**src/rtl/spi_cmd_master_if.sv**
```systemverilog
// Host-side request/response bundle for the SPI command master.
// The host drives requests; the master returns handshake, response and status.
interface spi_cmd_master_if;
  logic       req_valid;
  logic       req_ready;
  logic       req_write;
  logic       req_hi;
  logic [5:0] req_addr;
  logic [7:0] req_wdata;
  logic       rsp_valid;
  logic [7:0] rsp_rdata;
  logic       busy;

  modport master (
    output req_valid, req_write, req_hi, req_addr, req_wdata,
    input  req_ready, rsp_valid, rsp_rdata, busy
  );

  modport slave (
    input  req_valid, req_write, req_hi, req_addr, req_wdata,
    output req_ready, rsp_valid, rsp_rdata, busy
  );
endinterface

```
**src/rtl/spi_cmd_master.sv**
```systemverilog
// SPI mode-0 initiator: one request becomes a two-byte frame (instruction, data),
// returning the MISO byte seen during the data phase.
module spi_cmd_master #(
  parameter int CLK_DIV  = 4,
  parameter int CS_SETUP = 2
) (
  input  logic             clk,
  input  logic             rst_n,
  spi_cmd_master_if.slave  host,
  output logic             sclk,
  output logic             mosi,
  input  logic             miso,
  output logic             cs_n
);

  localparam int CNT_MAX = (CLK_DIV > CS_SETUP) ? CLK_DIV : CS_SETUP;
  localparam int CW      = $clog2(CNT_MAX + 1);
  localparam logic [CW-1:0] DIV_LOAD   = CW'(CLK_DIV - 1);
  localparam logic [CW-1:0] SETUP_LOAD = CW'(CS_SETUP - 1);

  typedef enum logic [2:0] {
    IDLE  = 3'd0,
    SETUP = 3'd1,
    SHIFT = 3'd2,
    HOLD  = 3'd3,
    GAP   = 3'd4
  } state_t;

  state_t        state, state_nxt;
  logic [CW-1:0] cnt, cnt_nxt;
  logic [3:0]    bit_cnt, bit_nxt;
  logic          sclk_nxt, mosi_nxt, cs_n_nxt;
  logic          rsp_pulse, rsp_pulse_nxt;
  logic [7:0]    rsp_byte, rsp_byte_nxt;
  // Bit 15 of the frame goes straight to mosi at accept, so only 15 bits are kept.
  logic [14:0]   tx_sr, tx_nxt;
  logic [7:0]    rx_sr, rx_nxt;

  assign host.req_ready = (state == IDLE);
  assign host.busy      = (state != IDLE);
  assign host.rsp_valid = rsp_pulse;
  assign host.rsp_rdata = rsp_byte;

  always_comb begin
    state_nxt     = state;
    cnt_nxt       = cnt;
    bit_nxt       = bit_cnt;
    sclk_nxt      = sclk;
    mosi_nxt      = mosi;
    cs_n_nxt      = cs_n;
    rsp_pulse_nxt = 1'b0;
    rsp_byte_nxt  = rsp_byte;
    tx_nxt        = tx_sr;
    rx_nxt        = rx_sr;
    unique case (state)
      IDLE: begin
        if (host.req_valid) begin
          tx_nxt    = {host.req_hi, host.req_addr,
                       (host.req_write ? host.req_wdata : 8'h00)};
          mosi_nxt  = host.req_write;
          cs_n_nxt  = 1'b0;
          cnt_nxt   = SETUP_LOAD;
          state_nxt = SETUP;
        end
      end
      SETUP: begin
        if (cnt == '0) begin
          cnt_nxt   = DIV_LOAD;
          bit_nxt   = 4'd0;
          state_nxt = SHIFT;
        end else begin
          cnt_nxt = cnt - 1'b1;
        end
      end
      SHIFT: begin
        if (cnt != '0) begin
          cnt_nxt = cnt - 1'b1;
        end else begin
          cnt_nxt = DIV_LOAD;
          if (!sclk) begin
            sclk_nxt = 1'b1;
            rx_nxt   = {rx_sr[6:0], miso};
          end else begin
            sclk_nxt = 1'b0;
            if (bit_cnt == 4'd15) begin
              cnt_nxt   = SETUP_LOAD;
              state_nxt = HOLD;
            end else begin
              bit_nxt  = bit_cnt + 4'd1;
              mosi_nxt = tx_sr[14];
              tx_nxt   = {tx_sr[13:0], 1'b0};
            end
          end
        end
      end
      HOLD: begin
        if (cnt == '0) begin
          cs_n_nxt      = 1'b1;
          mosi_nxt      = 1'b0;
          rsp_pulse_nxt = 1'b1;
          rsp_byte_nxt  = rx_sr;
          cnt_nxt       = SETUP_LOAD;
          state_nxt     = GAP;
        end else begin
          cnt_nxt = cnt - 1'b1;
        end
      end
      GAP: begin
        if (cnt == '0) begin
          state_nxt = IDLE;
        end else begin
          cnt_nxt = cnt - 1'b1;
        end
      end
      default: state_nxt = IDLE;
    endcase
  end

  // Control and pin state: asynchronous reset so the bus is released immediately.
  always_ff @(posedge clk or negedge rst_n) begin
    if (!rst_n) begin
      state     <= IDLE;
      cnt       <= '0;
      bit_cnt   <= 4'd0;
      sclk      <= 1'b0;
      mosi      <= 1'b0;
      cs_n      <= 1'b1;
      rsp_pulse <= 1'b0;
      rsp_byte  <= 8'h00;
    end else begin
      state     <= state_nxt;
      cnt       <= cnt_nxt;
      bit_cnt   <= bit_nxt;
      sclk      <= sclk_nxt;
      mosi      <= mosi_nxt;
      cs_n      <= cs_n_nxt;
      rsp_pulse <= rsp_pulse_nxt;
      rsp_byte  <= rsp_byte_nxt;
    end
  end

  always_ff @(posedge clk) begin
    tx_sr <= tx_nxt;
    rx_sr <= rx_nxt;
  end

endmodule
```
**src/flat_wrapper.sv**
```systemverilog
// flat-port wrapper written by rule: the top's interface ports become plain ports
module spi_cmd_master_flat 
#(
  parameter int CLK_DIV  = 4,
  parameter int CS_SETUP = 2
)
  (clk, rst_n, sclk, mosi, miso, cs_n, host_req_valid, host_req_write, host_req_hi, host_req_addr, host_req_wdata, host_req_ready, host_rsp_valid, host_rsp_rdata, host_busy);
  spi_cmd_master_if host_i ();
  input  logic clk;
  input  logic rst_n;
  output logic sclk;
  output logic mosi;
  input  logic miso;
  output logic cs_n;
  input wire logic [$bits(host_i.req_valid)-1:0] host_req_valid;
  input wire logic [$bits(host_i.req_write)-1:0] host_req_write;
  input wire logic [$bits(host_i.req_hi)-1:0] host_req_hi;
  input wire logic [$bits(host_i.req_addr)-1:0] host_req_addr;
  input wire logic [$bits(host_i.req_wdata)-1:0] host_req_wdata;
  output wire logic [$bits(host_i.req_ready)-1:0] host_req_ready;
  output wire logic [$bits(host_i.rsp_valid)-1:0] host_rsp_valid;
  output wire logic [$bits(host_i.rsp_rdata)-1:0] host_rsp_rdata;
  output wire logic [$bits(host_i.busy)-1:0] host_busy;
  assign host_i.req_valid = host_req_valid;
  assign host_i.req_write = host_req_write;
  assign host_i.req_hi = host_req_hi;
  assign host_i.req_addr = host_req_addr;
  assign host_i.req_wdata = host_req_wdata;
  assign host_req_ready = host_i.req_ready;
  assign host_rsp_valid = host_i.rsp_valid;
  assign host_rsp_rdata = host_i.rsp_rdata;
  assign host_busy = host_i.busy;
  spi_cmd_master #(.CLK_DIV(CLK_DIV), .CS_SETUP(CS_SETUP)) u_core (.clk(clk), .rst_n(rst_n), .host(host_i), .sclk(sclk), .mosi(mosi), .miso(miso), .cs_n(cs_n));
endmodule
```
**config.mk**
```make
export PLATFORM = asap7
export DESIGN_NAME = spi_cmd_master_flat
export DESIGN_NICKNAME = d
export VERILOG_FILES = /design/src/rtl/spi_cmd_master_if.sv /design/src/rtl/spi_cmd_master.sv /design/src/flat_wrapper.sv
export SDC_FILE = /design/constraint.sdc
export NUM_CORES = 1
export LEC_CHECK = 0
export BUFFER_PORTS_ARGS = -buffer_cell BUFx2_ASAP7_75t_R
export CORE_MARGIN = 1
export CORE_UTILIZATION = 57
export CORNER = WC
export CTS_BUF_LIST = BUFx4_ASAP7_75t_R
export DETAILED_ROUTE_END_ITERATION = 8
export GPL_TIMING_DRIVEN = 0
export PLACE_DENSITY = 0.8
export SYNTH_ARGS = -nofsm -noshare
export SYNTH_HDL_FRONTEND = slang
export SYNTH_SLANG_ARGS = --single-unit
export TNS_END_PERCENT = 30
```
**constraint.sdc**
```tcl
# times in ps, capacitances in fF
create_clock -name clk -period 819 [get_ports clk]
set_input_delay 40.95 -clock clk [delete_from_list [all_inputs] [get_ports clk]]
set_output_delay 40.95 -clock clk [all_outputs]
set_load 3 [all_outputs]
```
==> results of run 1 <==
[report_power, final]
part	switching [mW]	total [mW]	internal, mW
sequential	0.0125	0.0998	0.0871
clock	0.0162	0.0260	0.00973
combinational	0.0678	0.133	0.0648
total	0.0966	0.259	0.162
[cell families after synthesis]
logic type,synth area share
AO/OA/AOI/OAI,0.2171
XOR/XNOR,0.01468
buffers and inverters,0.08941
flip-flops,0.4591
other,0.001335
AND/OR/NAND/NOR,0.2184
[cell type report]
cell class / instances / share of cell area
plain buffers: 18 / 0.03927
well taps: 54 / 0.04079
clock inverters: 3 / 0.005287
multi-input cells: 146 / 0.3822
repair buffers: 36 / 0.06798
clock buffers: 5 / 0.01322
tie cells: 22 / 0.02492
inverters: 32 / 0.03663
flip-flops and latches: 45 / 0.3897
[worst max path at each step]
stage | to | slack [ps] | cells after the start
6_report | u_core.bit_cnt[3] | 392 | 6
5_1_grt | u_core.tx_sr[10] | 383 | 6
4_1_cts | u_core.tx_sr[11] | 394 | 6
3_5_place_dp | u_core.tx_sr[11] | 395 | 6
3_3_place_gp | u_core.tx_sr[10] | 397 | 6
2_1_floorplan | u_core.bit_cnt[3] | 419 | 6
[registers in the layout (all words and copies together), names as in the netlist, 3 cells and up]
register / count
u_core.bit_cnt: 4
u_core.state: 3
u_core.tx_sr: 15
u_core.cnt: 3
u_core.host.rsp_rdata: 8
u_core.rx_sr: 8
[worst max-delay path, delay by kind of cell, from the launching register on]
kind,cells,cell delay (ps)
AND/OR/NAND/NOR,3,156
buffers and inverters,2,94
flip-flops,1,113
AO/OA/AOI/OAI,1,39
[per-layer routing]
layer	vias up	track usage	part of all wire
M5	0	0.02525	0.045
M4	33	0.02235	0.070
M7	-	0	0
M2	1204	0.1700	0.40
M3	114	0.1400	0.49
M6	0	0	0
M1	901	-	-
[Yosys cell counts]
master       number
OA211x2          14
NAND2x1          22
OAI21x1           7
AND3x4            1
OR4x1             1
NOR2x1            5
AO21x1           11
TIEHIx1           1
AND3x1            9
BUFx3             6
OR3x1             9
OA21x2           18
AND4x1            3
OR2x2             4
BUFx2            10
INVx2             1
AOI21x1          16
INVx1            31
AND5x1            1
AND4x2            4
DFFASRHQNx1      22
BUFx4f            1
OR4x2             1
XNOR2x2           3
BUFx6f            1
AND2x2           16
NAND3x1           1
DFFHQNx1         23
[what timing repair did]
| item | 4_1_cts | 5_1_grt |
|---|---|---|
| setup endpoints to repair | 0 | 0 |
| hold endpoints to repair | 22 | 0 |
| hold buffers | 4 | 0 |
| setup buffers | 0 | 0 |
[stage by stage]
| stage | cell area [sq um] | utilization | power (mW) | hold WS, ps |
|---|---|---|---|---|
| 3_5_place_dp | 37.60 | 0.6872 | 0.2344 | 74.60 |
| 3_3_place_gp | 37.60 | 0.6872 | 0.2330 | 73.53 |
| 5_1_grt | 38.61 | 0.7056 | 0.2684 | 3.312 |
| 6_report | 38.61 | 0.7056 | 0.2586 | 4.203 |
| 4_1_cts | 38.61 | 0.7056 | 0.2594 | 3.061 |
| 2_1_floorplan | 33.69 | - | 0.2137 | -1.892 |
==> results.py, run 1 <==
metrics = {
    "logic_synthesis": {
        "syn-instance-count": 242,
        "syn-cell-area_sq_um": 32.78,
        "ys_seq_area_frac": 0.4591,
        "synth_area_leaders": "DFFASRHQNx1 25%, DFFHQNx1 20%, NAND2x1 5.9%, AOI21x1 5.7%, OA21x2 5.6%",
        "yosysWarnings": 1,
        "yosysTopAreaCellShare": 0.2544,
        "synth-seq-cells": 45,
        "avgSynthCellArea_sq_um": 0.1354,
        "synth_top_area_cell": "DFFASRHQNx1",
        "ys_types": 28,
    },
    "final_layout": {
        "fin_cells": 361,
        "seqCellArea_sq_um": 15.05,
        "finalNetCount": 326,
        "fillers": 293,
        "multi_input_area_sq_um": 14.76,
        "n_antenna_cell": 0,
        "syn2layout_area_growth_pct": 17.79,
        "drive_gt1_frac": 0.4039,
        "final_common_cell": "BUFx2",
        "layout_common_cells": "46 x BUFx2, 31 x INVx1, 23 x DFFHQNx1",
    },
    "setup_path": {
        "setup.worst_path.start": "u_core.state[1]",
        "crit_type": "flop to flop",
        "slowest_stage": "DFFASRHQNx1",
        "timing.rr.start": "u_core.state[1]",
        "end_kind": "flop",
        "ff2ff_path_depth": 6,
        "r2r_setup_slack_ps": 392,
        "crit_chain": "INVx1 > AND4x2 > OA211x2 > BUFx3 > AND5x1 > OR2x2",
        "arrival_ps": 485,
        "crit_path_start_kind": "flop",
        "r2r-end": "u_core.bit_cnt[3]",
        "worstPathRequired_ps": 877,
        "cp_slowest_stage_delay_ps": 113,
        "cp_max_fo": 8,
    },
    "power": {
        "ir_drop_uv": 1785,
        "cellLeakagePower_nw": 417.3,
        "cellPowerDensity_nw_per_um2": 6698,
    },
    "placed_design": {
        "gp_congestion": 0.5132,
        "post-dp-hpwl_um": 376.3,
        "dp_cells": 349,
        "pre_cts_ws_ps": 394.9,
        "portBuffers": 32,
    },
    "cts": {
        "htree_levels": 2,
        "postCtsResizedCells": 0,
        "insertion_delay_ps": 81,
        "cts_max_path_buffers": 2,
        "path_clk_slew_ps": 38,
        "clockRootBuffer": "BUFx4",
        "cts_tree": "built",
        "numClockSinks": 45,
        "cts-buffers-inserted": 5,
    },
    "routing": {
        "firstDrtPassIters": 3,
        "drc": 0,
        "num_vias": 2252,
        "route.m4.wl_um": 36,
        "routed_via_density": 6.238,
        "m2_length_um": 204,
        "drt-initial-drc-count": 43,
        "ant_nets": 0,
        "route.m3.wl_um": 249,
        "wl_um": 513,
        "wl_per_cell_um": 1.421,
    },
    "job": {
        "cap_viol_max_count": 0,
    },
    "sta": {
        "fin_skew_ps": 4.933,
        "tns_ps": 0,
        "hold_viol": 0,
        "setup_ws_ps": 392.0,
        "maxClockFrequency_mhz": 2342,
        "report.final.setup_viol": 0,
        "rsz0062_at_grt": "false",
        "tightest_slew_ps": 104.0,
        "fin_crit_sh": 0.5214,
        "relSlewSlack": 0.6749,
        "layout_min_cycle_time_ps": 427.0,
        "maxSlewViolCount": 0,
    },
    "floorplan": {
        "die_x_um": 9.582,
        "core-area_sq_um": 54.72,
        "die_area_sq_um": 91.81,
        "start_util": 0.5990,
        "num_rows": 27,
        "pin_count": 34,
        "die_h_um": 9.582,
    },
    "min_path": {
        "hp-class": "input pin to flop",
        "hold-path-endpoint": "u_core.cs_n",
        "min_from": "host_req_valid",
        "hold_path_depth": 3,
    },
    "grt": {
        "track_usage": 0.07291,
        "grt_pass1_wl_um": 858,
        "grt_overflow_total": 0,
        "grt_max_degree": 15,
        "grt_pass1_vias": 2083,
    },
    "outcome": {
        "status": "completed",
    },
}
No activity file was read; power rests on OpenSTA's default activity.
==> inputs of run 2 (changes only) <==
ABC_AREA = 1   (was unset)
clock period = 400 ps   (was 819 ps; I/O delays follow)
==> run 2 against run 1 <==
  * Total power grew to 2.6 times the previous value
  * Combinational power rose to 3.2 times the previous value
  * Sequential share of layout area down 7.8 points
  * Synthesized cell count grew 19%
  * First-iteration DRC count down 56%
  * Sequential power grew 83%
  * Design area up 25%
  * Core utilization rose by 6.1 points
  * Via count is 22% higher
  * Die area rose by 11%
  * Cell count is 29% higher
  * Critical endpoint is now u_core.bit_cnt[0]
  * Largest power group unchanged
==> results.py, run 2 <==
metrics = {
    "logic_synthesis": {
        "ys_seq_area_frac": 0.4031,
        "synth_area_leaders": "DFFASRHQNx1 22%, DFFHQNx1 18%, OAI21x1 15%, AO21x1 6.6%, NOR2x1 6.6%",
        "ys_types": 29,
        "syn-instance-count": 288,
        "yosysWarnings": 1,
        "syn-cell-area_sq_um": 37.33,
        "synth_commonest_cells": "50 x INVx1, 48 x OAI21x1, 28 x AO21x1, 28 x NOR2x1, 25 x NAND2x1",
        "synth_top_flop_cell": "DFFHQNx1",
        "synth_top_area_cell": "DFFASRHQNx1",
        "yosysTopAreaCellShare": 0.2234,
        "synth-seq-cells": 45,
        "avgSynthCellArea_sq_um": 0.1296,
        "async_flop_share": 0.4889,
        "post-synth-top-count-cell": "INVx1",
    },
    "setup_path": {
        "crit_path_start_kind": "flop",
        "slowest_stage": "DFFASRHQNx1",
        "crit_type": "flop to flop",
        "arrival_ps": 449,
        "crit_family": "simple AND/OR/NAND/NOR gates",
        "crit_chain": "BUFx6f > NAND2x2 > NOR2x2 > BUFx6f > NOR2x2 > OAI21x1 > INVx3 > NAND2x2 > OAI21x1",
        "crit_buf_inv": 3,
        "end_kind": "flop",
        "worstPathRequired_ps": 456,
        "cp_slowest_stage_delay_ps": 101,
        "cp_max_fo": 6,
    },
    "routing": {
        "firstDrtPassIters": 2,
        "routed_via_density": 5.888,
        "ant_nets": 0,
        "wl_um": 673,
        "drt-initial-drc-count": 19,
        "drc": 0,
        "num_vias": 2744,
        "wl_per_cell_um": 1.444,
    },
    "cts": {
        "cts_tree": "built",
        "htree_levels": 2,
        "path_clk_slew_ps": 43,
        "numClockSinks": 45,
        "cts_max_path_buffers": 2,
        "insertion_delay_ps": 83,
        "cts-buffers-inserted": 5,
        "clockRootBuffer": "BUFx4",
    },
    "sta": {
        "layout_min_cycle_time_ps": 393.6,
        "relSlewSlack": 0.5387,
        "maxClockFrequency_mhz": 2540,
        "maxSlewViolCount": 0,
        "report.final.setup_viol": 0,
        "setup_ws_ps": 6.366,
        "fin_skew_ps": 5.723,
        "tightest_slew_ps": 147.6,
        "fin_crit_sh": 0.9841,
        "hold-worst-slack_ps": 4.851,
        "rsz0062_at_grt": "true",
        "tns_ps": 0,
        "hold_viol": 0,
    },
    "final_layout": {
        "finalNetCount": 427,
        "largest_reg_flops": 15,
        "max_flop_register": "u_core.tx_sr",
        "n_antenna_cell": 0,
        "syn2layout_area_growth_pct": 29.37,
        "layout_common_cells": "89 x BUFx2, 48 x OAI21x1, 47 x INVx1, 28 x AO21x1, 25 x NOR2x1",
        "design_area_sq_um": 48.29,
        "drive_gt1_frac": 0.3529,
        "fin_cells": 466,
        "final_common_cell": "BUFx2",
        "utilization": 0.7665,
    },
    "grt": {
        "track_usage": 0.08608,
        "grt_overflow_total": 0,
        "grt_pass1_wl_mm": 1.128,
        "grt_pass1_vias": 2647,
        "grt_max_degree": 22,
    },
    "floorplan": {
        "die_h_um": 10.09,
        "die_area_sq_um": 101.8,
        "start_util": 0.5925,
        "num_rows": 29,
        "pin_count": 34,
        "core-area_sq_um": 63.00,
        "die_x_um": 10.09,
    },
    "outcome": {
        "status": "completed",
    },
    "placed_design": {
        "gp_congestion": 0.5291,
        "post-dp-hpwl_um": 463.9,
        "pre_cts_ws_ps": -38.05,
        "dp_cells": 400,
        "postPlaceCellArea_sq_um": 42.54,
        "portBuffers": 33,
    },
    "power": {
        "cellPowerDensity_nw_per_um2": 13770,
        "ir_drop_uv": 4076,
        "cellLeakagePower_nw": 512.9,
        "totalPowerFinal_uw": 665.1,
    },
    "job": {
        "cap_viol_max_count": 0,
    },
    "min_path": {
        "hp-class": "input pin to async pin",
    },
}
==> run 2: final cells by class <==
type,instances,area (sq um)
multi-input combinational,176,19.03
sequential,45,15.05
fill,332,14.71
timing repair buffer,93,7.042
inverter,54,2.493
tap,58,1.691
buffer,10,1.254
tie,22,0.9623
clock buffer,5,0.5103
clock inverter,3,0.2624
==> run 2: final timing paths <==
path	start	end	slack, ps	cells past startpoint
max in group asynchronous	rst_n	u_core.host.rsp_valid	313	5
worst max-delay path	u_core.state[0]	u_core.bit_cnt[0]	6	9
worst max register to register	u_core.state[0]	u_core.bit_cnt[0]	6	9
worst min-delay path	rst_n	u_core.cs_n	5	5
min in group clk	host_req_addr[1]	u_core.tx_sr[9]	13	5
worst min register to register	u_core.rx_sr[6]	u_core.rx_sr[7]	82	1
==> run 2: logic make-up (layout without fill, tap and decap cells) <==
family,Yosys count,after routing,share of synthesized area
and+or+nand+nor,86,86,0.2281
AOI/OAI and AO/OA,89,89,0.2625
DFF,45,45,0.4031
xor gates and xnor gates,1,1,0.004297
other,1,22,0.001172
buffers and inverters,66,165,0.1008
==> run 2: repair_timing <==
item,4_1_cts,5_1_grt
pin swaps,7,10
setup endpoints to repair,27,22
setup buffers,19,11
endpoints found under the hold margin,38,0
hold buffers,30,0
resized for setup,5,9
==> run 2: power breakdown <==
| group | switching (mW) | leakage (nW) | total [mW] | internal [mW] |
|---|---|---|---|---|
| registers | 0.0186 | 110 | 0.183 | 0.164 |
| clock network | 0.0367 | 12.5 | 0.0576 | 0.0209 |
| logic | 0.249 | 390 | 0.425 | 0.175 |
==> run 2: metal layers <==
| metal | wire length (um) | track usage | vias to the layer above |
|---|---|---|---|
| M7 | 0 | 0 | - |
| M6 | 0 | 0 | 0 |
| M2 | 232 | 0.1733 | 1472 |
| M1 | - | - | 1128 |
| M4 | 58 | 0.02798 | 21 |
| M3 | 364 | 0.1920 | 123 |
| M5 | 17 | 0.02325 | 0 |
==> run 2: worst min-delay path, stage by stage <==
cell and delay [ps]:
BUFx2 19, BUFx2 22, BUFx2 23, BUFx2 25, BUFx2 29
==> inputs of run 3 (changes only) <==
CTS_BUF_LIST = BUFx16f_ASAP7_75t_R   (was BUFx4_ASAP7_75t_R)
==> run 3 against run 2 <==
  * Design area down 1.5%
  * Sequential share of layout area increased by 0.49 points
  * Clock power rose by 98%
  * Wire length is 7.0% lower
  * Register-to-register slack improved by 10 ps
  * Clock skew down 1.7 ps
  * Global-route usage decreased by 0.57 points
  * Cell count is 5.4% lower
  * Critical path type unchanged
==> results.py, run 3 (synthesis gave the netlist of run 2 again) <==
metrics = {
    "placed_design": {
        "dp_cells": 400,
        "gp_congestion": 0.5291,
        "pre_cts_ws_ps": -38.05,
        "post-dp-hpwl_um": 463.9,
        "portBuffers": 33,
    },
    "sta": {
        "maxSlewViolCount": 0,
        "hold_viol": 0,
        "fin_crit_sh": 0.9591,
        "tightest_slew_ps": 153.0,
        "fin_skew_ps": 4.062,
        "layout_min_cycle_time_ps": 383.6,
        "relSlewSlack": 0.5220,
        "tns_ps": 0,
        "rsz0062_at_grt": "false",
        "maxClockFrequency_mhz": 2607,
        "report.final.setup_viol": 0,
        "setup_ws_ps": 16.35,
    },
    "cts": {
        "cts_max_path_buffers": 2,
        "htree_levels": 2,
        "numClockSinks": 45,
        "cts_tree": "built",
        "insertion_delay_ps": 57,
        "clockRootBuffer": "BUFx16f",
        "path_clk_slew_ps": 17,
        "cts-buffers-inserted": 5,
    },
    "setup_path": {
        "cp_slowest_stage_delay_ps": 92,
        "end_kind": "flop",
        "slowest_stage": "DFFASRHQNx1",
        "crit_family": "simple AND/OR/NAND/NOR gates",
        "crit_path_start_kind": "flop",
        "arrival_ps": 429,
        "path_depth": 8,
        "r2r_setup_slack_ps": 16,
        "crit_buf_inv": 3,
        "crit_chain": "BUFx6f > BUFx6f > NAND3x2 > NOR2x2 > NOR2x1 > INVx2 > OAI21x1 > OAI21x1",
        "cp_max_fo": 7,
        "crit_type": "flop to flop",
        "setup.worst_path.start": "u_core.state[0]",
        "ff2ff_path_depth": 8,
        "endpoint": "u_core.bit_cnt[0]",
        "timing.rr.start": "u_core.state[0]",
        "worstPathRequired_ps": 446,
        "r2r-end": "u_core.bit_cnt[0]",
    },
    "routing": {
        "top_layer": "M5",
        "m2_length_um": 226,
        "drt-initial-drc-count": 16,
        "wl_per_cell_um": 1.420,
        "route.m3.wl_um": 341,
        "route.m4.wl_um": 48,
        "ant_nets": 0,
        "firstDrtPassIters": 2,
        "drc": 0,
        "routed_via_density": 5.946,
        "wl_um": 626,
        "num_vias": 2622,
    },
    "power": {
        "totalPowerFinal_uw": 713.9,
        "ir_drop_uv": 4320,
        "cellPowerDensity_nw_per_um2": 15020,
        "cellLeakagePower_nw": 515.0,
    },
    "floorplan": {
        "die_h_um": 10.09,
        "core-area_sq_um": 63.00,
        "die_x_um": 10.09,
        "start_util": 0.5925,
        "pin_count": 34,
        "die_area_sq_um": 101.8,
        "num_rows": 29,
    },
    "final_layout": {
        "layout_common_cells": "66 x BUFx2, 48 x OAI21x1, 47 x INVx1, 28 x AO21x1, 26 x NOR2x1",
        "fin_cells": 441,
        "largest_reg_flops": 15,
        "syn2layout_area_growth_pct": 27.38,
        "n_antenna_cell": 0,
        "final_common_cell": "BUFx2",
        "drive_gt1_frac": 0.3081,
        "finalNetCount": 402,
        "max_flop_register": "u_core.tx_sr",
    },
    "outcome": {
        "status": "completed",
    },
    "grt": {
        "grt_pass1_vias": 2552,
        "grt_overflow_total": 0,
        "grt_max_degree": 23,
        "grt_pass1_wl_mm": 1.069,
        "track_usage": 0.08042,
    },
    "job": {
        "cap_viol_max_count": 0,
    },
    "min_path": {
        "hp-class": "input pin to flop",
    },
}
run 3: changes by cell type in the layout (fill, tap and decap cells not counted), moves of 2 or more:
cell,previous run,this run
BUFx2,89,66
BUFx16f,0,5
BUFx4,5,0
BUFx6f,7,5
run 3: power by group:
group          leakage [nW]  switching [mW]  internal [mW]
clock                  39.6          0.0436         0.0705
combinational           365           0.246          0.169
sequential              110          0.0185          0.166
total                   515           0.308          0.406
run 3: routing by layer:
metal	vias up	global-route usage
M1	1078	-
M2	1431	0.1636
M3	98	0.1836
M4	15	0.02393
M5	0	0.01648
M6	0	0
M7	-	0
run 3: layout make-up:
type | count | area [sq um]
Tie cell | 22 | 0.9623
Timing Repair Buffer | 69 | 5.234
Fill cell | 329 | 15.45
Multi-Input combinational cell | 176 | 19.11
Tap cell | 58 | 1.691
Inverter | 54 | 2.508
Buffer | 9 | 1.123
Clock inverter | 3 | 0.2624
Sequential cell | 45 | 15.05
Clock buffer | 5 | 1.604
run 3: timing repair:
item / 4_1_cts / 5_1_grt
hold buffers: 6 / 1
hold endpoints to repair: 26 / 1
setup buffers: 15 / 14
setup endpoints to repair: 27 / 27
pin swaps: 4 / 9
resized for setup: 3 / 10
run 3: worst min-delay path, stage by stage:
cell	delay (ps)
BUFx2	24
AOI22x1	16
OAI21x1	15
run 3: worst min path at each step:
| stage | slack, ps | cells past startpoint | start | endpoint |
|---|---|---|---|---|
| after floorplan | -23 | 0 | rst_n | u_core.cs_n |
| after detailed placement | 55 | 1 | rst_n | u_core.mosi |
| final | 0.9 | 3 | host_req_wdata[2] | u_core.tx_sr[2] |
| after global placement | 54 | 1 | rst_n | u_core.mosi |
| after CTS | 0.1 | 3 | host_req_wdata[6] | u_core.tx_sr[6] |
| after global routing | 1 | 3 | host_req_wdata[2] | u_core.tx_sr[2] |
run 3: stage by stage:
step	hold WS (ps)	utilization	instance area, sq um
floorplan	-22.84	-	38.45
detailed placement	54.55	0.6753	42.54
global route	0.9528	0.7547	47.55
finish	0.8699	0.7547	47.55
CTS	0.1130	0.7322	46.13
global placement	53.80	0.6753	42.54
